The PDK used here is ASAP7 with modified .lib files: the timing, capacitance and power values were changed, while the .lef, .gds and wire RC files are unchanged. All results below are for the modified .lib, and differ from what the original PDK gives.

### src/rtl/vga_timing_pkg.sv
// Shared raster timing types and default 640x480@60 constants for the VGA
// timing generator and its per-axis counters.
package vga_timing_pkg;

  typedef enum logic [1:0] {ACTIVE, FRONT, SYNC, BACK} phase_t;

  localparam int DEF_H_ACTIVE = 640;
  localparam int DEF_H_FP     = 16;
  localparam int DEF_H_SYNC   = 96;
  localparam int DEF_H_BP     = 48;
  localparam int DEF_V_ACTIVE = 480;
  localparam int DEF_V_FP     = 10;
  localparam int DEF_V_SYNC   = 2;
  localparam int DEF_V_BP     = 33;
  localparam int DEF_CW       = 10;

  function automatic int axis_total(input int active, input int fp, input int sync, input int bp);
    return active + fp + sync + bp;
  endfunction

endpackage

### src/rtl/vga_axis_counter.sv
// One raster axis: position counter plus ACTIVE/FRONT/SYNC/BACK phase FSM.
// count/phase present the lookahead value the coming edge loads.
module vga_axis_counter #(
  parameter int ACTIVE = vga_timing_pkg::DEF_H_ACTIVE,
  parameter int FP     = vga_timing_pkg::DEF_H_FP,
  parameter int SYNC   = vga_timing_pkg::DEF_H_SYNC,
  parameter int BP     = vga_timing_pkg::DEF_H_BP,
  parameter int CW     = vga_timing_pkg::DEF_CW
) (
  input  logic                   clk_in,
  input  logic                   reset,
  input  logic                   step,
  output logic [CW-1:0]          count,
  output vga_timing_pkg::phase_t phase,
  output logic                   wrap
);

  localparam int TOTAL = vga_timing_pkg::axis_total(ACTIVE, FP, SYNC, BP);
  localparam logic [CW-1:0] END_ACTIVE = CW'(ACTIVE - 1);
  localparam logic [CW-1:0] END_FRONT  = CW'(ACTIVE + FP - 1);
  localparam logic [CW-1:0] END_SYNC   = CW'(ACTIVE + FP + SYNC - 1);
  localparam logic [CW-1:0] END_TOTAL  = CW'(TOTAL - 1);

  if (ACTIVE < 1 || FP < 1 || SYNC < 1 || BP < 1) begin : g_bad_widths
    $error("vga_axis_counter: every region width must be at least 1");
  end
  if (TOTAL >= (1 << CW)) begin : g_bad_cw
    $error("vga_axis_counter: CW too narrow for the axis total");
  end

  logic [CW-1:0]          count_reg, count_next;
  vga_timing_pkg::phase_t phase_reg, phase_next;

  always_comb begin
    wrap       = step && (count_reg == END_TOTAL);
    count_next = count_reg;
    phase_next = phase_reg;
    if (step) begin
      count_next = wrap ? '0 : count_reg + 1'b1;
      unique case (phase_reg)
        vga_timing_pkg::ACTIVE: if (count_reg == END_ACTIVE) phase_next = vga_timing_pkg::FRONT;
        vga_timing_pkg::FRONT:  if (count_reg == END_FRONT)  phase_next = vga_timing_pkg::SYNC;
        vga_timing_pkg::SYNC:   if (count_reg == END_SYNC)   phase_next = vga_timing_pkg::BACK;
        vga_timing_pkg::BACK:   if (wrap)                    phase_next = vga_timing_pkg::ACTIVE;
        default:                                             phase_next = vga_timing_pkg::ACTIVE;
      endcase
    end
  end

  always_ff @(posedge clk_in or negedge reset) begin
    if (!reset) begin
      count_reg <= '0;
      phase_reg <= vga_timing_pkg::ACTIVE;
    end else begin
      count_reg <= count_next;
      phase_reg <= phase_next;
    end
  end

  assign count = count_next;
  assign phase = phase_next;

endmodule

### src/rtl/vga_timing_gen.sv
// Raster timing generator: two chained axis counters feeding registered
// coordinates, sync, data-enable and line/frame pulses with zero skew.
module vga_timing_gen
  import vga_timing_pkg::*;
#(
  parameter int H_ACTIVE = DEF_H_ACTIVE,
  parameter int H_FP     = DEF_H_FP,
  parameter int H_SYNC   = DEF_H_SYNC,
  parameter int H_BP     = DEF_H_BP,
  parameter int V_ACTIVE = DEF_V_ACTIVE,
  parameter int V_FP     = DEF_V_FP,
  parameter int V_SYNC   = DEF_V_SYNC,
  parameter int V_BP     = DEF_V_BP,
  parameter int SYNC_POL = 0,
  parameter int CW       = DEF_CW
) (
  input  logic          clk_in,
  input  logic          reset,
  output logic          hsync,
  output logic          vsync,
  output logic          de,
  output logic [CW-1:0] pixel_x,
  output logic [CW-1:0] pixel_y,
  output logic          line_start,
  output logic          frame_start
);

  localparam logic SYNC_ON = (SYNC_POL != 0);

  logic          pre_frame_reg;
  logic          h_step, h_wrap, v_wrap;
  logic [CW-1:0] h_count, v_count;
  phase_t        h_phase, v_phase;

  logic          hsync_reg, vsync_reg, de_reg, line_start_reg, frame_start_reg;
  logic [CW-1:0] pixel_x_reg, pixel_y_reg;

  // The first edge after reset only presents (0,0); counting starts after it.
  assign h_step = !pre_frame_reg;

  vga_axis_counter #(.ACTIVE(H_ACTIVE), .FP(H_FP), .SYNC(H_SYNC), .BP(H_BP), .CW(CW)) u_h_axis (
    .clk_in (clk_in),
    .reset  (reset),
    .step   (h_step),
    .count  (h_count),
    .phase  (h_phase),
    .wrap   (h_wrap)
  );

  vga_axis_counter #(.ACTIVE(V_ACTIVE), .FP(V_FP), .SYNC(V_SYNC), .BP(V_BP), .CW(CW)) u_v_axis (
    .clk_in (clk_in),
    .reset  (reset),
    .step   (h_wrap),
    .count  (v_count),
    .phase  (v_phase),
    .wrap   (v_wrap)
  );

  always_ff @(posedge clk_in or negedge reset) begin
    if (!reset) begin
      pre_frame_reg   <= 1'b1;
      pixel_x_reg     <= '0;
      pixel_y_reg     <= '0;
      de_reg          <= 1'b0;
      hsync_reg       <= ~SYNC_ON;
      vsync_reg       <= ~SYNC_ON;
      line_start_reg  <= 1'b0;
      frame_start_reg <= 1'b0;
    end else begin
      pre_frame_reg   <= 1'b0;
      pixel_x_reg     <= h_count;
      pixel_y_reg     <= v_count;
      de_reg          <= (h_phase == ACTIVE) && (v_phase == ACTIVE);
      hsync_reg       <= (h_phase == SYNC) ? SYNC_ON : ~SYNC_ON;
      vsync_reg       <= (v_phase == SYNC) ? SYNC_ON : ~SYNC_ON;
      // Position 0 is reached only by a wrap or by the pre-frame edge.
      line_start_reg  <= pre_frame_reg || h_wrap;
      frame_start_reg <= pre_frame_reg || v_wrap;
    end
  end

  assign hsync       = hsync_reg;
  assign vsync       = vsync_reg;
  assign de          = de_reg;
  assign pixel_x     = pixel_x_reg;
  assign pixel_y     = pixel_y_reg;
  assign line_start  = line_start_reg;
  assign frame_start = frame_start_reg;

endmodule

### config.mk
export PLATFORM = asap7
export DESIGN_NAME = vga_timing_gen
export DESIGN_NICKNAME = d
export VERILOG_FILES = /design/src/rtl/vga_timing_pkg.sv /design/src/rtl/vga_axis_counter.sv /design/src/rtl/vga_timing_gen.sv
export SDC_FILE = /design/constraint.sdc
export NUM_CORES = 1
export LEC_CHECK = 0
export ABC_AREA = 1
export BUFFER_PORTS_ARGS = -buffer_cell BUFx2_ASAP7_75t_R
export CORE_UTILIZATION = 35
export CORNER = TC
export DETAILED_ROUTE_END_ITERATION = 7
export GPL_TIMING_DRIVEN = 0
export SKIP_LAST_GASP = 1
export SLEW_MARGIN = 25
export SYNTH_ARGS = -nofsm -noshare
export SYNTH_HDL_FRONTEND = slang
export SYNTH_SLANG_ARGS = --single-unit
export TC_NLDM_LIB_FILES = /design/modified/asap7sc7p5t_AO_RVT_TT_nldm_211120.lib /design/modified/asap7sc7p5t_INVBUF_RVT_TT_nldm_220122.lib /design/modified/asap7sc7p5t_OA_RVT_TT_nldm_211120.lib /design/modified/asap7sc7p5t_SIMPLE_RVT_TT_nldm_211120.lib /design/modified/asap7sc7p5t_SEQ_RVT_TT_nldm_220123.lib
### constraint.sdc
# times in ps, capacitances in fF
create_clock -name clk_in -period 310 [get_ports clk_in]
set_clock_uncertainty 10 [all_clocks]
set_input_delay 31 -clock clk_in [delete_from_list [all_inputs] [get_ports clk_in]]
set_output_delay 31 -clock clk_in [all_outputs]
set_load 1 [all_outputs]
### asap7_excerpts/config.mk
# From asap7/config.mk (excerpt)
# A value set with ?= is a default, which the design's own settings replace.
export DONT_USE_CELLS          = *x1p*_ASAP7* *xp*_ASAP7*
export DONT_USE_CELLS          += SDF* ICG*
export IO_PLACER_H             ?= M4
export IO_PLACER_V             ?= M5
export MIN_ROUTING_LAYER       ?= M2
export MIN_CLK_ROUTING_LAYER   ?= M4
export MAX_ROUTING_LAYER       ?= M7
### asap7_excerpts/tech.lef
# From asap7/lef/asap7_tech_1x_201209.lef (excerpt)
LAYER M1
  TYPE ROUTING ;
  DIRECTION VERTICAL ;
  PITCH 0.036 ;
  WIDTH 0.018 ;
END M1
LAYER M2
  TYPE ROUTING ;
  DIRECTION HORIZONTAL ;
  WIDTH 0.018 ;
  PITCH 0.045 0.036 ;
END M2
LAYER M3
  TYPE ROUTING ;
  DIRECTION VERTICAL ;
  PITCH 0.036 ;
  WIDTH 0.018 ;
END M3
LAYER M4
  TYPE ROUTING ;
  DIRECTION HORIZONTAL ;
  PITCH 0.048 ;
  WIDTH 0.024 ;
END M4
LAYER M5
  TYPE ROUTING ;
  DIRECTION VERTICAL ;
  PITCH 0.048 ;
  WIDTH 0.024 ;
END M5
LAYER M6
  TYPE ROUTING ;
  DIRECTION HORIZONTAL ;
  PITCH 0.064 ;
  WIDTH 0.032 ;
END M6
LAYER M7
  TYPE ROUTING ;
  DIRECTION VERTICAL ;
  PITCH 0.064 ;
  WIDTH 0.032 ;
  TYPE ROUTING ;
  DIRECTION VERTICAL ;
END M7
# From asap7/lef/asap7sc7p5t_28_R_1x_220121a.lef (excerpt)
SITE asap7sc7p5t
  CLASS CORE ;
  SIZE 0.054 BY 0.270 ;
END asap7sc7p5t
### asap7_excerpts/setRC.tcl
# From asap7/setRC.tcl (excerpt)
# Resistance in kohm and capacitance in fF, per um of wire. Final timing uses extracted values instead.
set_layer_rc -layer M2 -resistance 4.62311E-02 -capacitance 1.84542E-01
set_layer_rc -layer M3 -resistance 3.63251E-02 -capacitance 1.53955E-01
set_layer_rc -layer M4 -resistance 2.03083E-02 -capacitance 1.89434E-01
set_layer_rc -layer M5 -resistance 1.93005E-02 -capacitance 1.71593E-01
set_layer_rc -layer M6 -resistance 1.18619E-02 -capacitance 1.76146E-01
set_layer_rc -layer M7 -resistance 1.25311E-02 -capacitance 1.47030E-01
set_wire_rc -signal -resistance 3.23151E-02 -capacitance 1.73323E-01
set_wire_rc -clock -resistance 5.13971E-02 -capacitance 1.44549E-01
### asap7_excerpts/modified/cells.lib
/* modified .lib (not the original values) */
/* Excerpt of the modified library that the flow read. Cells: for some kinds of gate, the type with
   the most instances after synthesis (run 1). Some cells of the worst setup path after synthesis
   (run 1) are included. Some of that path's arcs have their delay table, with only the index points
   near the path's slews and loads. Of an arc's conditions, only those that set its delay on the
   path are kept. Further tables are examples, with their first few index points only. All files
   have the units and conditions of the first. Other cells, attributes and tables are omitted. */
/* /design/modified/asap7sc7p5t_AO_RVT_TT_nldm_211120.lib (modified) */
library (asap7sc7p5t_AO_RVT_TT_nldm_211120) {
  delay_model : table_lookup;
  capacitive_load_unit (1,ff);
  leakage_power_unit : "1pW";
  time_unit : "1ps";
  voltage_unit : "1V";
  nom_voltage : 0.7;
  lu_table_template (delay_template_7x7_x1) {
    variable_1 : input_net_transition;
    variable_2 : total_output_net_capacitance;
  }
  cell (AO21x1_ASAP7_75t_R) {
    area : 0.08748;
    leakage_power () {
      value : 166.226;
    }
    pin (Y) {
      direction : output;
      function : "(A1 * A2) + (B)";
      timing () {
        related_pin : "A1";
        timing_sense : positive_unate;
        timing_type : combinational;
        cell_rise (delay_template_7x7_x1) {
          index_1 ("5, 10, 20");
          index_2 ("0.72, 1.44, 2.88");
          values ( \
            "17.8382, 21.3394, 27.7014", \
            "19.0235, 22.523, 28.8792", \
            "21.2007, 24.7039, 31.0731" \
          );
        }
      }
    }
    pin (A1) {
      direction : input;
      capacitance : 0.600507;
    }
    pin (A2) {
      direction : input;
      capacitance : 0.615622;
    }
    pin (B) {
      direction : input;
      capacitance : 0.616396;
    }
  }
}
/* /design/modified/asap7sc7p5t_INVBUF_RVT_TT_nldm_220122.lib (modified) */
library (asap7sc7p5t_INVBUF_RVT_TT_nldm_211120) {
  lu_table_template (delay_template_7x7_x1) {
    variable_1 : input_net_transition;
    variable_2 : total_output_net_capacitance;
  }
  cell (BUFx12f_ASAP7_75t_R) {
    area : 0.26244;
    leakage_power () {
      value : 589.352;
    }
    pin (Y) {
      direction : output;
      function : "A";
      timing () {
        related_pin : "A";
        timing_sense : positive_unate;
        timing_type : combinational;
        cell_rise (delay_template_7x7_x1) {
          index_1 ("5, 10");
          index_2 ("5.76, 11.52");
          values ( \
            "10.4785, 12.2649", \
            "11.7031, 13.4874" \
          );
        }
      }
    }
    pin (A) {
      direction : input;
      capacitance : 2.57717;
    }
  }
  cell (INVx1_ASAP7_75t_R) {
    area : 0.04374;
    leakage_power () {
      value : 75.715;
    }
    pin (Y) {
      direction : output;
      function : "!A";
      timing () {
        related_pin : "A";
        timing_sense : negative_unate;
        timing_type : combinational;
        cell_rise (delay_template_7x7_x1) {
          index_1 ("5, 10");
          index_2 ("0.72, 1.44");
          values ( \
            "7.73601, 11.0222", \
            "9.74328, 13.0098" \
          );
        }
      }
    }
    pin (A) {
      direction : input;
      capacitance : 0.613729;
    }
  }
}
/* /design/modified/asap7sc7p5t_OA_RVT_TT_nldm_211120.lib (modified) */
library (asap7sc7p5t_OA_RVT_TT_nldm_211120) {
  lu_table_template (delay_template_7x7_x1) {
    variable_1 : input_net_transition;
    variable_2 : total_output_net_capacitance;
  }
  cell (OAI21x1_ASAP7_75t_R) {
    area : 0.11664;
    leakage_power () {
      value : 103.663;
    }
    pin (Y) {
      direction : output;
      function : "(!A1 * !A2) + (!B)";
      timing () {
        related_pin : "A1";
        timing_sense : negative_unate;
        timing_type : combinational;
        cell_rise (delay_template_7x7_x1) {
          index_1 ("5, 10");
          index_2 ("0.72, 1.44");
          values ( \
            "11.9847, 15.2904", \
            "13.7444, 17.0833" \
          );
        }
      }
    }
    pin (A1) {
      direction : input;
      capacitance : 1.16802;
    }
    pin (A2) {
      direction : input;
      capacitance : 1.00012;
    }
    pin (B) {
      direction : input;
      capacitance : 1.31322;
    }
  }
}
/* /design/modified/asap7sc7p5t_SIMPLE_RVT_TT_nldm_211120.lib (modified) */
library (asap7sc7p5t_SIMPLE_RVT_TT_nldm_211120) {
  lu_table_template (delay_template_7x7_x1) {
    variable_1 : input_net_transition;
    variable_2 : total_output_net_capacitance;
  }
  power_lut_template (power_template_7x7_x1) {
    variable_1 : input_transition_time;
    variable_2 : total_output_net_capacitance;
  }
  cell (AND3x1_ASAP7_75t_R) {
    area : 0.08748;
    leakage_power () {
      value : 150.132;
    }
    pin (Y) {
      direction : output;
      function : "(A * B * C)";
      internal_power () {
        related_pin : "C";
        rise_power (power_template_7x7_x1) {
          index_1 ("5, 10");
          index_2 ("0.72, 1.44, 2.88");
          values ( \
            "0.105765, 0.110378, 0.115337", \
            "0.102287, 0.106689, 0.111678" \
          );
        }
      }
    }
    pin (A) {
      direction : input;
      capacitance : 0.802067;
    }
    pin (B) {
      direction : input;
      capacitance : 0.7521;
    }
    pin (C) {
      direction : input;
      capacitance : 0.751114;
    }
  }
  cell (AND3x2_ASAP7_75t_R) {
    area : 0.10206;
    pin (Y) {
      direction : output;
      function : "(A * B * C)";
      timing () {
        related_pin : "C";
        timing_sense : positive_unate;
        timing_type : combinational;
        cell_rise (delay_template_7x7_x1) {
          index_1 ("10, 20, 40");
          index_2 ("1.44, 2.88, 5.76, 11.52");
          values ( \
            "22.6917, 25.9492, 31.3536, 40.8467", \
            "24.0457, 27.2967, 32.7113, 42.1976", \
            "26.4942, 29.7823, 35.2063, 44.7156" \
          );
        }
      }
    }
    pin (A) {
      direction : input;
      capacitance : 0.803023;
    }
    pin (B) {
      direction : input;
      capacitance : 0.749095;
    }
    pin (C) {
      direction : input;
      capacitance : 0.794395;
    }
  }
  cell (NAND2x1_ASAP7_75t_R) {
    area : 0.08748;
    leakage_power () {
      value : 103.096;
    }
    pin (Y) {
      direction : output;
      function : "(!A) + (!B)";
      timing () {
        related_pin : "B";
        timing_sense : negative_unate;
        timing_type : combinational;
        cell_fall (delay_template_7x7_x1) {
          index_1 ("10, 20, 40");
          index_2 ("0.72, 1.44");
          values ( \
            "6.18923, 7.80862", \
            "7.76401, 9.96269", \
            "9.80681, 12.8434" \
          );
        }
      }
    }
    pin (A) {
      direction : input;
      capacitance : 1.15851;
    }
    pin (B) {
      direction : input;
      capacitance : 1.15869;
    }
  }
  cell (NOR2x1_ASAP7_75t_R) {
    area : 0.08748;
    leakage_power () {
      value : 64.8296;
    }
    pin (Y) {
      direction : output;
      function : "(!A * !B)";
    }
    pin (A) {
      direction : input;
      capacitance : 1.50204;
    }
    pin (B) {
      direction : input;
      capacitance : 1.52577;
    }
  }
  cell (NOR2x2_ASAP7_75t_R) {
    area : 0.1458;
    pin (Y) {
      direction : output;
      function : "(!A * !B)";
      timing () {
        related_pin : "B";
        timing_sense : negative_unate;
        timing_type : combinational;
        cell_rise (delay_template_7x7_x1) {
          index_1 ("40, 80");
          index_2 ("2.88, 5.76");
          values ( \
            "21.7254, 29.6259", \
            "28.1233, 38.8689" \
          );
        }
      }
    }
    pin (A) {
      direction : input;
      capacitance : 2.89619;
    }
    pin (B) {
      direction : input;
      capacitance : 3.07625;
    }
  }
  cell (OR4x2_ASAP7_75t_R) {
    area : 0.11664;
    leakage_power () {
      value : 198.635;
    }
    pin (Y) {
      direction : output;
      function : "(A) + (B) + (C) + (D)";
      timing () {
        related_pin : "A";
        timing_sense : positive_unate;
        timing_type : combinational;
        cell_rise (delay_template_7x7_x1) {
          index_1 ("5, 10, 20");
          index_2 ("1.44, 2.88, 5.76");
          values ( \
            "13.1583, 15.9304, 20.9794", \
            "14.6566, 17.3776, 22.4477", \
            "17.4463, 20.1933, 25.2459" \
          );
        }
      }
    }
    pin (A) {
      direction : input;
      capacitance : 0.653677;
    }
    pin (B) {
      direction : input;
      capacitance : 0.606735;
    }
    pin (C) {
      direction : input;
      capacitance : 0.603156;
    }
    pin (D) {
      direction : input;
      capacitance : 0.622312;
    }
  }
  cell (TIEHIx1_ASAP7_75t_R) {
    area : 0.04374;
    leakage_power () {
      value : 1.28894;
    }
    pin (H) {
      direction : output;
      function : "1";
    }
  }
  cell (XOR2x2_ASAP7_75t_R) {
    area : 0.16038;
    leakage_power () {
      value : 246.474;
    }
    pin (Y) {
      direction : output;
      function : "(A * !B) + (!A * B)";
      timing () {
        related_pin : "A";
        timing_sense : negative_unate;
        timing_type : combinational;
        when : "B";
        cell_rise (delay_template_7x7_x1) {
          index_1 ("5, 10");
          index_2 ("1.44, 2.88");
          values ( \
            "21.2298, 23.7455", \
            "22.3067, 24.818" \
          );
        }
      }
      internal_power () {
        related_pin : "B";
        when : "!A";
        rise_power (power_template_7x7_x1) {
          index_1 ("5, 10, 20");
          index_2 ("1.44, 2.88");
          values ( \
            "0.126758, 0.130722", \
            "0.124964, 0.129147", \
            "0.12318, 0.126904" \
          );
        }
      }
    }
    pin (A) {
      direction : input;
      capacitance : 1.14184;
    }
    pin (B) {
      direction : input;
      capacitance : 1.20532;
    }
  }
}
/* /design/modified/asap7sc7p5t_SEQ_RVT_TT_nldm_220123.lib (modified) */
library (asap7sc7p5t_SEQ_RVT_TT_nldm_220123) {
  lu_table_template (delay_template_7x7) {
    variable_1 : input_net_transition;
    variable_2 : total_output_net_capacitance;
  }
  power_lut_template (passive_power_template_7x1) {
    variable_1 : input_transition_time;
  }
  cell (DFFASRHQNx1_ASAP7_75t_R) {
    area : 0.37908;
    leakage_power () {
      value : 403.977;
    }
    pin (QN) {
      direction : output;
      function : "IQN";
      timing () {
        related_pin : "CLK";
        timing_sense : non_unate;
        timing_type : rising_edge;
        cell_fall (delay_template_7x7) {
          index_1 ("5, 10, 20");
          index_2 ("2.88, 5.76");
          values ( \
            "57.1337, 68.5485", \
            "58.6036, 70.0183", \
            "61.4603, 72.877" \
          );
        }
      }
    }
    pin (CLK) {
      direction : input;
      capacitance : 0.685091;
      internal_power () {
        when : "(!D * !RESETN * !SETN * !QN)";
        rise_power (passive_power_template_7x1) {
          index_1 ("5, 10");
          values ( \
            "0.176229, 0.174311" \
          );
        }
      }
    }
    pin (D) {
      direction : input;
      capacitance : 0.831285;
    }
    pin (RESETN) {
      direction : input;
      capacitance : 1.09489;
    }
    pin (SETN) {
      direction : input;
      capacitance : 1.59759;
    }
    ff (IQN,IQNN) {
      clear : "!SETN";
      clocked_on : "CLK";
      next_state : "!D";
      preset : "!RESETN";
    }
  }
}
Results with the modified .lib:
# After elaboration in Yosys (flattened, before gate mapping)
# Index checks and enable logic that the tools add are counted.
# classes
eq_ne	16
n_mux	16
reduce_logical	10
addsub	2
# op_table
op	count
equality test 10 bit (second input constant)	5
equality test 10 x 9 -> 1 bit (second input constant)	3
adder 10 x 1 -> 10 bit (second input constant)	2
two-way mux 10 bit	2
two-way mux 2 bit	10
one-hot mux 2 bit (4 select lines)	2
equality test 2 bit (second input constant)	6
zero test 2 bit	4
equality test 2 x 1 -> 1 bit (second input constant)	2
logical AND 1 bit	3
logical OR 1 bit	2
two-way mux 1 bit	2
zero test 1 bit	1
# totals
inputBits	2
out_inout_bits	25
wordCells	54
ff_bits	30

# Logic depth before layout (Yosys ltp)
# Gate-level depths: netlist (run 1).
# depth
ltp_word	8
depth_mapped	9
depth_no_buf	9

# Hierarchy
# From an unflattened synthesis (run 1), not the netlist that was laid out.
# hier_totals
cells_unflattened	234
area_unflattened_um2	35.429
# modules_own_cells
module	seq_area_each_um2	area_each_um2	n_inst	cells_each
vga_axis_counter at u_v_axis	4.549	12.218	1	90
vga_timing_gen	9.856	11.824	1	64
vga_axis_counter at u_h_axis	4.549	11.387	1	80

# Worst setup path after synthesis (run 1)
# OpenSTA, ideal clock, no wires.
# synth_path
path_kind	reg-to-reg
start	register u_h_axis.count_reg[1]
end	register u_v_axis.count_reg[9]
period_less_slack_ps	240.5
required_time_ps	284.4
path_stages_with_launch	8
n_path_buf	0
setup_ps	15.6
slack_ps	69.5
arrival_time_ps	214.9
cell_sequence	DFFASRHQNx1 -> NOR2x2 -> AND3x1 -> AND3x2 -> AND3x4 -> NAND2x1 -> XOR2x2 -> AND2x4
# synth_between
elab_chain_len	4
# synth_rtl
item	line	source
from (decl)	vga_axis_counter.sv:31	logic [CW-1:0] count_reg, count_next;
from (signal assigned)	vga_axis_counter.sv:55	count_reg <= count_next;
equality test 10 bit *	vga_axis_counter.sv:35	wrap = step && (count_reg == END_TOTAL);
logical AND 1 bit *	vga_axis_counter.sv:35	
logical AND 1 bit	vga_axis_counter.sv:35	
two-way mux 10 bit	vga_axis_counter.sv:39	count_next = wrap ? '0 : count_reg + 1'b1;
to (signal assigned)	vga_axis_counter.sv:55	
to (decl)	vga_axis_counter.sv:31	
# Mark *: on every way between the ends. The rest lies on a longest branch, timed or not.
# A chain may end at the register's enable or synchronous reset.

# Worst setup path after layout (run 1)
# Ends and elaborated chain as after synthesis.

# The excerpt's cells in the synthesized netlist (run 1)
# synth_cell_usage
cell	count	total_area_um2
DFFASRHQNx1	30	11.372
INVx1	26	1.137
AND3x1	21	1.837
NAND2x1	18	1.575
XOR2x2	10	1.604
NOR2x1	7	0.612
OAI21x1	6	0.700
AO21x1	6	0.525
AND3x2	4	0.408
NOR2x2	3	0.437
BUFx12f	1	0.262
OR4x2	1	0.117
TIEHIx1	1	0.044
other types (17)	59	6.517
all cells	193	27.148

# Slew, load and delay along the worst setup path after synthesis (run 1)
# OpenSTA, ideal clock, no wires.
# synth_path_start
path_kind	reg-to-reg
launch_clock_arrival_ps	0.0
# synth_arcs
cell	pins	edges	input_transition_ps	load_fF	arc_delay_ps	t_out_ps
DFFASRHQNx1	CLK -> QN	rise -> fall	0.0	4.87	63.6	63.6
NOR2x2	B -> Y	fall -> rise	43.2	4.57	27.0	90.6
AND3x1	A -> Y	rise -> rise	34.0	2.94	30.8	121.4
AND3x2	C -> Y	rise -> rise	24.4	3.01	28.1	149.5
AND3x4	A -> Y	rise -> rise	16.5	3.42	22.7	172.2
NAND2x1	B -> Y	rise -> fall	12.4	1.14	7.6	179.8
XOR2x2	A -> Y	fall -> rise	9.1	1.34	21.9	201.7
AND2x4	B -> Y	rise -> rise	8.3	0.83	13.2	214.9
# synth_path_end
arrival_time_ps	214.9
required_time_ps	284.4
slack_ps	69.5

Results with the modified .lib:
==> out/metrics.cfg, run 1 <==
[flow_run]
drv_cap=0

[placement]
post_dp_cell_area_um2=32.2
portBuffers=26
place_congestion=0.525
dp_hpwl_um=344

[yosys]
netlist.area_leader.share=0.419
netlist_instances=193
syn_area_um2=27.1
synth.distinct_cells=30
yosys_warnings=1
avgSynthCellArea_um2=0.141
yosysTopAreaCell=DFFASRHQNx1
synth_seq_cells=30
synthTopCellsByArea=DFFASRHQNx1, AND3x1, NAND3x1, XOR2x2, NAND2x1
synth_seq_area_share=0.419

[global_route]
grt_max_degree=31
globalRouteOverflowTotal=0
grt_pass1_vias=1647
grt_pass1_wl_um=712
grt.total_usage=0.0499

[drt]
drtPass1Iterations=2
wl_um=436
drt_iter0_drc=36
drc=0
via_count=1719
antenna_left=0
avgRoutedWirePerCell_um=1.36
viasPerCell=5.37

[cts]
cts_inserted_buffers=5
cts_tree=built
clk_latency_ps=38
cts_htree_levels=2
clk_path_buf_depth=2
cts_root_buf=BUFx2
cts_setup_buffers=0
cts.sinks=30
cts.reportedPaths.clkPinSlew_ps=27
ctsResizeCount=0
cts_hold_buf=0

[outcome]
status=complete, no violations

[worst_setup_path]
endpoint_kind=flop
path_buf_inv=0
arrival_ps=269
crit_chain=NOR2x2 -> AND3x1 -> AND3x2 -> AND3x4 -> NAND2x1 -> XOR2x2 -> AND2x4
path_depth=7
slowest_delay_ps=72
cp_slowest_cell=DFFASRHQNx1
reg2reg_depth=7
crit_required_ps=324
crit_path_start_kind=flop
cp_max_fo=5
worstSetupPathType=reg -> reg
crit_family=simple AND/OR/NAND/NOR gates

[final_layout]
fin_nets=257
syn2layout_area_growth_pct=21.3
final_common_cell=BUFx2
layout_common_cells=BUFx2, DFFASRHQNx1, TIEHIx1
design_area_um2=32.9
antennaDiodeCount=0
drive_gt1_frac=0.371
seq_area_um2=11.4
multi_input_area_um2=13.2
fillers=401

[sta]
tns_ps=0
fmax_ghz=3.93
rsz0062_at_grt=false
post-route-period-util=0.821
layout_min_cycle_time_ps=255
worst_slew_margin_rel=0.587
worst_pin_slew_ps=132
slew_violations=0
setup_violations=0
hold_viol_final=0

[power_and_ir_drop]
pwr_density_cell_mw_per_mm2=7770
cellLeakagePower_nw=31.2
ir_drop_mv=1.92

[floorplan]
die_x_um=10.8
coreArea_um2=75.6
start_util=0.359
rows=32
die_area_um2=117
die_h_um=10.8
boundaryPins=27

[worst_hold_path]
hp-class=in -> async

==> final timing paths <==
kind / startpoint / end / slack [ps]
max in group asynchronous: reset / vsync / 229
worst max-delay path: u_h_axis.count_reg[1] / u_v_axis.count_reg[9] / 55
worst min register to register: u_v_axis.count_reg[7] / u_v_axis.count_reg[7] / 54
worst min-delay path: reset / u_v_axis.count_reg[3] / 2
min in group clk_in: u_v_axis.count_reg[7] / u_v_axis.count_reg[7] / 54
worst max register to register: u_h_axis.count_reg[1] / u_v_axis.count_reg[9] / 55
==> area by class of cell <==
| type | instances | area share |
|---|---|---|
| buffer | 2 | 0.0102 |
| clock buffer | 7 | 0.0199 |
| clock inverter | 1 | 0.00266 |
| inverter | 40 | 0.0642 |
| multi-input combinational | 119 | 0.402 |
| sequential | 30 | 0.345 |
| tap | 64 | 0.0567 |
| tie | 31 | 0.0412 |
| timing repair buffer | 26 | 0.0576 |
==> through the flow <==
| stage | worst slack [ps] | total power [mW] | util | hold WS (ps) | cells |
|---|---|---|---|---|---|
| 2_1_floorplan | 69.5 | 0.161 | - | -1.67 | 222 |
| 3_3_place_gp | 60.4 | 0.182 | 0.426 | 48.1 | 312 |
| 3_5_place_dp | 60.4 | 0.183 | 0.426 | 48.2 | 312 |
| 4_1_cts | 55.0 | 0.259 | 0.436 | 2.98 | 320 |
| 5_1_grt | 49.2 | 0.268 | 0.436 | 0.725 | 320 |
| 6_report | 55.4 | 0.256 | 0.436 | 1.70 | 320 |
==> where the power goes <==
part | internal [mW] | switching (mW)
logic | 0.0337 | 0.0546
clock network | 0.0231 | 0.0529
registers | 0.0668 | 0.0245
==> worst register-to-register path: cells and delay by family (launching register included) <==
kind | cells | stage delay (ps)
xor gates and xnor gates | 1 | 22
DFF | 1 | 72
and+or+nand+nor | 6 | 137
==> per-layer routing <==
layer	track usage	vias to the layer above	wire length (um)
M7	0	-	0
M6	0	0	0
M5	0.0252	0	25
M4	0.0175	20	19
M3	0.0980	52	210
M2	0.104	955	181
M1	-	692	-
==> cells by family (layout without fill, tap and decap cells) <==
| group | Yosys count | in the layout | share of synthesized area |
|---|---|---|---|
| other | 2 | 31 | 0.00322 |
| AOI/OAI and AO/OA | 21 | 21 | 0.0838 |
| xor gates and xnor gates | 11 | 11 | 0.0650 |
| buffers and inverters | 42 | 76 | 0.0902 |
| and+or+nand+nor | 87 | 87 | 0.339 |
| DFF | 30 | 30 | 0.419 |
==> synthesized netlist by cell type (all sizes together) <==
| cell type | n |
|---|---|
| INV | 40 |
| DFFASRHQN | 30 |
| AND3 | 27 |
| NAND2 | 20 |
| AND2 | 18 |
| NAND3 | 10 |
| NOR2 | 10 |
| XOR2 | 10 |
| AO21 | 6 |
| OAI21 | 6 |
| OA21 | 4 |
| AOI21 | 3 |
| BUF | 2 |
| AND4 | 1 |
| AO32 | 1 |
| AOI211 | 1 |
| OR4 | 1 |
| TIEHI | 1 |
| TIELO | 1 |
| XNOR2 | 1 |
(Power assumes the default switching activity.)
==> run 2, diff against run 1 <==
- clock period: 310 -> 262 ps (I/O delays scaled with it)
Results with the modified .lib:
==> out/metrics.cfg, run 2 (synthesized netlist as in run 1, its figures left out) <==
[worst_setup_path]
crit_chain=NOR2x2 -> AND3x1 -> AND3x2 -> AND3x4 -> NAND2x1 -> XOR2x2 -> AND2x4
rr_endpoint=u_v_axis.count_reg[9]
arrival_ps=269  ; about the same
worstSetupPathType=reg -> reg
cp_max_fo=5  ; unchanged
crit_family=simple AND/OR/NAND/NOR gates
slowest_delay_ps=72  ; about the same
reg2reg_depth=7  ; unchanged
crit_required_ps=276  ; -48 ps
endpoint_kind=flop
r2r_setup_slack_ps=7  ; -48 ps
path_buf_inv=0  ; unchanged
regToRegStartpoint=u_h_axis.count_reg[1]
path_depth=7  ; unchanged
cp_slowest_cell=DFFASRHQNx1
crit_path_start_kind=flop

[power_and_ir_drop]
power.internal_uw=146  ; +18%
ir_drop_mv=2.27  ; +18%
power_frac_seq=0.357  ; about the same
swShare=0.517  ; about the same
p_switching_uw=157  ; +19%
pwr_density_cell_mw_per_mm2=9180  ; +18%
p_clk_frac=0.298  ; about the same
cellLeakagePower_nw=31.2  ; +0.16%
combinationalPowerShare=0.345  ; about the same

[outcome]
status=complete, no violations

[final_layout]
layout_common_cells=BUFx2, DFFASRHQNx1, TIEHIx1
antennaDiodeCount=0  ; unchanged
fin_nets=258  ; +0.39%
fin_cells=321  ; +0.31%
drive_gt1_frac=0.374  ; +0.00245
final_common_cell=BUFx2
syn2layout_area_growth_pct=21.5

[cts]
cts_hold_buf=1  ; +1
ctsResizeCount=0  ; unchanged
cts_root_buf=BUFx2
cts_htree_levels=2  ; unchanged
clk_path_buf_depth=2  ; unchanged
clk_latency_ps=38  ; about the same
cts.sinks=30  ; unchanged
cts_tree=built
cts_inserted_buffers=5  ; unchanged
cts.reportedPaths.clkPinSlew_ps=28  ; about the same
cts_setup_buffers=0  ; unchanged

[floorplan]
rows=32  ; unchanged
die_h_um=10.8  ; unchanged
die_area_um2=117  ; unchanged
boundaryPins=27  ; unchanged
start_util=0.359  ; unchanged
coreArea_um2=75.6  ; unchanged
die_x_um=10.8  ; unchanged

[drt]
drc=0  ; unchanged
via_count=1728  ; +0.52%
avgRoutedWirePerCell_um=1.36  ; about the same
drtPass1Iterations=2  ; unchanged
viasPerCell=5.38  ; +0.21%
antenna_left=0  ; unchanged
wl_um=437  ; +0.23%
drt_iter0_drc=34  ; -5.6%

[sta]
setup_violations=0  ; unchanged
tns_ps=0  ; unchanged
post-route-period-util=0.972  ; +0.150
hold_viol_final=0  ; unchanged
layout_min_cycle_time_ps=255  ; -0.0649 ps
fmax_ghz=3.93  ; about the same
rsz0062_at_grt=false
worst_pin_slew_ps=133  ; +1.02 ps
slew_violations=0  ; unchanged
worst_slew_margin_rel=0.584  ; -0.00319

[global_route]
grt_pass1_wl_um=713  ; +0.14%
grt.total_usage=0.0499  ; +0.0000630
grt_pass1_vias=1650  ; +0.18%
grt_max_degree=31  ; unchanged
globalRouteOverflowTotal=0  ; unchanged

[placement]
dp_hpwl_um=344  ; unchanged
place_congestion=0.525  ; unchanged
portBuffers=26  ; unchanged
place_inst=312  ; unchanged

[worst_hold_path]
hp-class=in -> async

[flow_run]
drv_cap=0  ; unchanged

-- run 2: per-stage QoR --
step	util	power [mW]	hold slack (ps)	setup WS (ps)	cell area [um^2]
global route	0.437	0.317	6.50	1.22	33.0
global placement	0.426	0.215	43.3	12.4	32.2
finish	0.437	0.303	7.68	7.43	33.0
detailed placement	0.426	0.216	43.4	12.4	32.2
CTS	0.437	0.306	8.40	6.99	33.0
floorplan	-	0.191	-6.47	21.5	28.4
-- run 2: layout make-up --
| cell class | instances | area (um^2) |
|---|---|---|
| fill | 403 | 42.6 |
| multi-input combinational | 119 | 13.2 |
| sequential | 30 | 11.4 |
| inverter | 40 | 2.11 |
| timing repair buffer | 27 | 1.97 |
| tap | 64 | 1.87 |
| tie | 31 | 1.36 |
| clock buffer | 7 | 0.656 |
| buffer | 2 | 0.335 |
| clock inverter | 1 | 0.0875 |
-- run 2: power by group through the flow --
stage	sequential [mW]	combinational, mW	clock (mW)
global placement	0.110	0.105	0
global route	0.110	0.111	0.0961
detailed placement	0.111	0.105	0
floorplan	0.108	0.0827	0
finish	0.108	0.105	0.0902
CTS	0.109	0.106	0.0920
-- run 2: per-layer routing --
metal | wire (um) | GRT usage | vias up
M7 | 0 | 0 | -
M5 | 25 | 0.0252 | 0
M1 | - | - | 694
M6 | 0 | 0 | 0
M2 | 180 | 0.105 | 958
M3 | 212 | 0.0980 | 56
M4 | 19 | 0.0175 | 20
-- run 2: worst max-delay path by stage --
| stage | startpoint | slack [ps] | to |
|---|---|---|---|
| after floorplan | u_h_axis.count_reg[1] | 22 | u_v_axis.count_reg[9] |
| after global placement | u_h_axis.count_reg[3] | 12 | u_v_axis.count_reg[9] |
| after detailed placement | u_h_axis.count_reg[1] | 12 | u_v_axis.count_reg[9] |
| after CTS | u_h_axis.count_reg[1] | 7 | u_v_axis.count_reg[9] |
| after global routing | u_h_axis.count_reg[1] | 1 | de |
| final | u_h_axis.count_reg[1] | 7 | u_v_axis.count_reg[9] |
-- run 2: worst register-to-register path, stage by stage (launching register included) --
cell	delay [ps]
DFFASRHQNx1	72
NOR2x2	29
AND3x1	33
AND3x2	29
AND3x4	24
NAND2x1	8
XOR2x2	22
AND2x4	13
==> run 3, diff against run 2 <==
- CELL_PAD_IN_SITES_DETAIL_PLACEMENT: not set -> 2
- CELL_PAD_IN_SITES_GLOBAL_PLACEMENT: not set -> 2
- PLACE_DENSITY_LB_ADDON: not set -> 0.1
Results with the modified .lib:
==> out/metrics.cfg, run 3 (synthesized netlist as in run 1, its figures left out) <==
[cts]
clk_latency_ps=38  ; about the same
cts_inserted_buffers=5  ; unchanged
cts_tree=built
ctsResizeCount=0  ; unchanged
cts_htree_levels=2  ; unchanged
cts_root_buf=BUFx2
clk_path_buf_depth=2  ; unchanged
cts.reportedPaths.clkPinSlew_ps=28  ; about the same
cts.sinks=30  ; unchanged

[drt]
antenna_left=0  ; unchanged
drt_iter0_drc=36  ; +5.9%
wl_um=504  ; +15%
avgRoutedWirePerCell_um=1.55  ; +14%
drtPass1Iterations=2  ; unchanged
viasPerCell=5.50  ; +2.1%
drc=0  ; unchanged
via_count=1786  ; +3.4%

[global_route]
use_m4=0.0210  ; +0.00357
grt_pass1_vias=1745  ; +5.8%
globalRouteOverflowTotal=0  ; unchanged
use_m2=0.134  ; +0.0291
use_m3=0.112  ; +0.0142
grt_max_degree=31  ; unchanged
grt_pass1_wl_um=840  ; +18%
grt.total_usage=0.0582  ; +0.00826
gr-max-usage-layer=M2

[sta]
layout_min_cycle_time_ps=254  ; -0.723 ps
rsz0062_at_grt=false
slew_violations=0  ; unchanged
fmax_ghz=3.94  ; +0.28%
worst_slew_margin_rel=0.581  ; -0.00323
post-route-period-util=0.969  ; -0.00276
tns_ps=0  ; unchanged
hold_viol_final=0  ; unchanged
setup_violations=0  ; unchanged
worst_pin_slew_ps=134  ; +1.03 ps

[floorplan]
rows=32  ; unchanged
coreArea_um2=75.6  ; unchanged
boundaryPins=27  ; unchanged
die_x_um=10.8  ; unchanged
die_area_um2=117  ; unchanged
die_h_um=10.8  ; unchanged
start_util=0.359  ; unchanged

[worst_setup_path]
reg2reg_depth=7  ; unchanged
worstSetupPathType=reg -> reg
cp_max_fo=5  ; unchanged
crit_required_ps=276  ; about the same
r2r_setup_slack_ps=8  ; about the same
crit_path_start_kind=flop
endpoint_kind=flop
regToRegStartpoint=u_v_axis.count_reg[0]
crit_path_end=u_v_axis.count_reg[9]
arrival_ps=268  ; about the same
crit_start=u_v_axis.count_reg[0]
rr_endpoint=u_v_axis.count_reg[9]

[power_and_ir_drop]
cellLeakagePower_nw=31.5  ; +0.95%
swShare=0.514  ; -0.00247
combinationalPowerShare=0.393  ; +0.048
ir_drop_mv=2.14  ; -5.6%
power_frac_seq=0.315  ; -0.042
pwr_density_cell_mw_per_mm2=9500  ; +3.4%
power.internal_uw=154  ; +5.1%
p_switching_uw=163  ; +4.0%
p_clk_frac=0.292  ; -0.006

[flow_run]
drv_cap=0  ; unchanged

[final_layout]
fillers=497  ; +23%
design_area_um2=33.3  ; +1.1%
multi_input_area_um2=13.2  ; unchanged
drive_gt1_frac=0.383  ; +0.00960
final_common_cell=BUFx2
seq_area_um2=11.4  ; unchanged
layout_common_cells=BUFx2, DFFASRHQNx1, TIEHIx1
syn2layout_area_growth_pct=22.8
fin_nets=262  ; +1.6%
antennaDiodeCount=0  ; unchanged

[placement]
place_congestion=0.519  ; -1.2%
post_dp_cell_area_um2=32.2  ; unchanged
portBuffers=26  ; unchanged
dp_hpwl_um=397  ; +15%

[worst_hold_path]
hp-class=in -> async

[outcome]
status=complete, no violations

-- run 3: worst min path at each step --
stage / startpoint / to / cells past startpoint
after global placement: reset / u_v_axis.count_reg[3] / 1
after floorplan: reset / hsync / 0
after CTS: reset / u_v_axis.count_reg[3] / 2
final: reset / u_v_axis.count_reg[3] / 2
after detailed placement: reset / u_v_axis.count_reg[3] / 1
after global routing: reset / u_v_axis.count_reg[3] / 2
-- run 3: cell type report --
class	count	share of cell area
Buffer	2	0.0101
Sequential cell	30	0.341
Multi-Input combinational cell	119	0.397
Timing Repair Buffer	31	0.0695
Inverter	40	0.0634
Clock inverter	1	0.00262
Tie cell	31	0.0407
Clock buffer	7	0.0197
Tap cell	64	0.0560
-- run 3: critical path: stages, from the launching register on --
cell         delay (ps)
DFFASRHQNx1          73
NOR2x2               31
AND3x1               29
AND3x2               28
AND3x4               23
NAND2x1               8
XOR2x2               22
AND2x4               13
-- run 3: through the flow --
stage	utilization	power (mW)	std cells	setup WS, ps	hold WS, ps
after global placement	0.426	0.216	312	11.4	43.9
after global routing	0.441	0.332	325	2.30	8.71
after floorplan	-	0.191	222	21.5	-6.47
final	0.441	0.317	325	8.16	7.25
after detailed placement	0.426	0.218	312	10.6	43.9
after CTS	0.437	0.311	321	5.27	8.66
-- run 3: repair_timing --
| item | CTS | global route |
|---|---|---|
| hold endpoints to repair | 4 | 0 |
| setup endpoints to repair | 0 | 2 |
| hold buffers | 1 | 0 |
| setup buffers | 0 | 4 |
-- run 3: routing by layer --
layer,vias to the layer above,wire length (um)
M6,0,0
M7,-,0
M1,702,-
M2,1016,220
M4,23,22
M5,0,19
M3,45,241
-- run 3: power groups by stage --
stage / Sequential [mW] / Clock [mW] / Combinational, mW
2_1_floorplan: 0.108 / 0 / 0.0827
3_3_place_gp: 0.110 / 0 / 0.106
3_5_place_dp: 0.111 / 0 / 0.107
4_1_cts: 0.109 / 0.0948 / 0.108
5_1_grt: 0.101 / 0.0985 / 0.133
6_report: 0.0996 / 0.0925 / 0.125
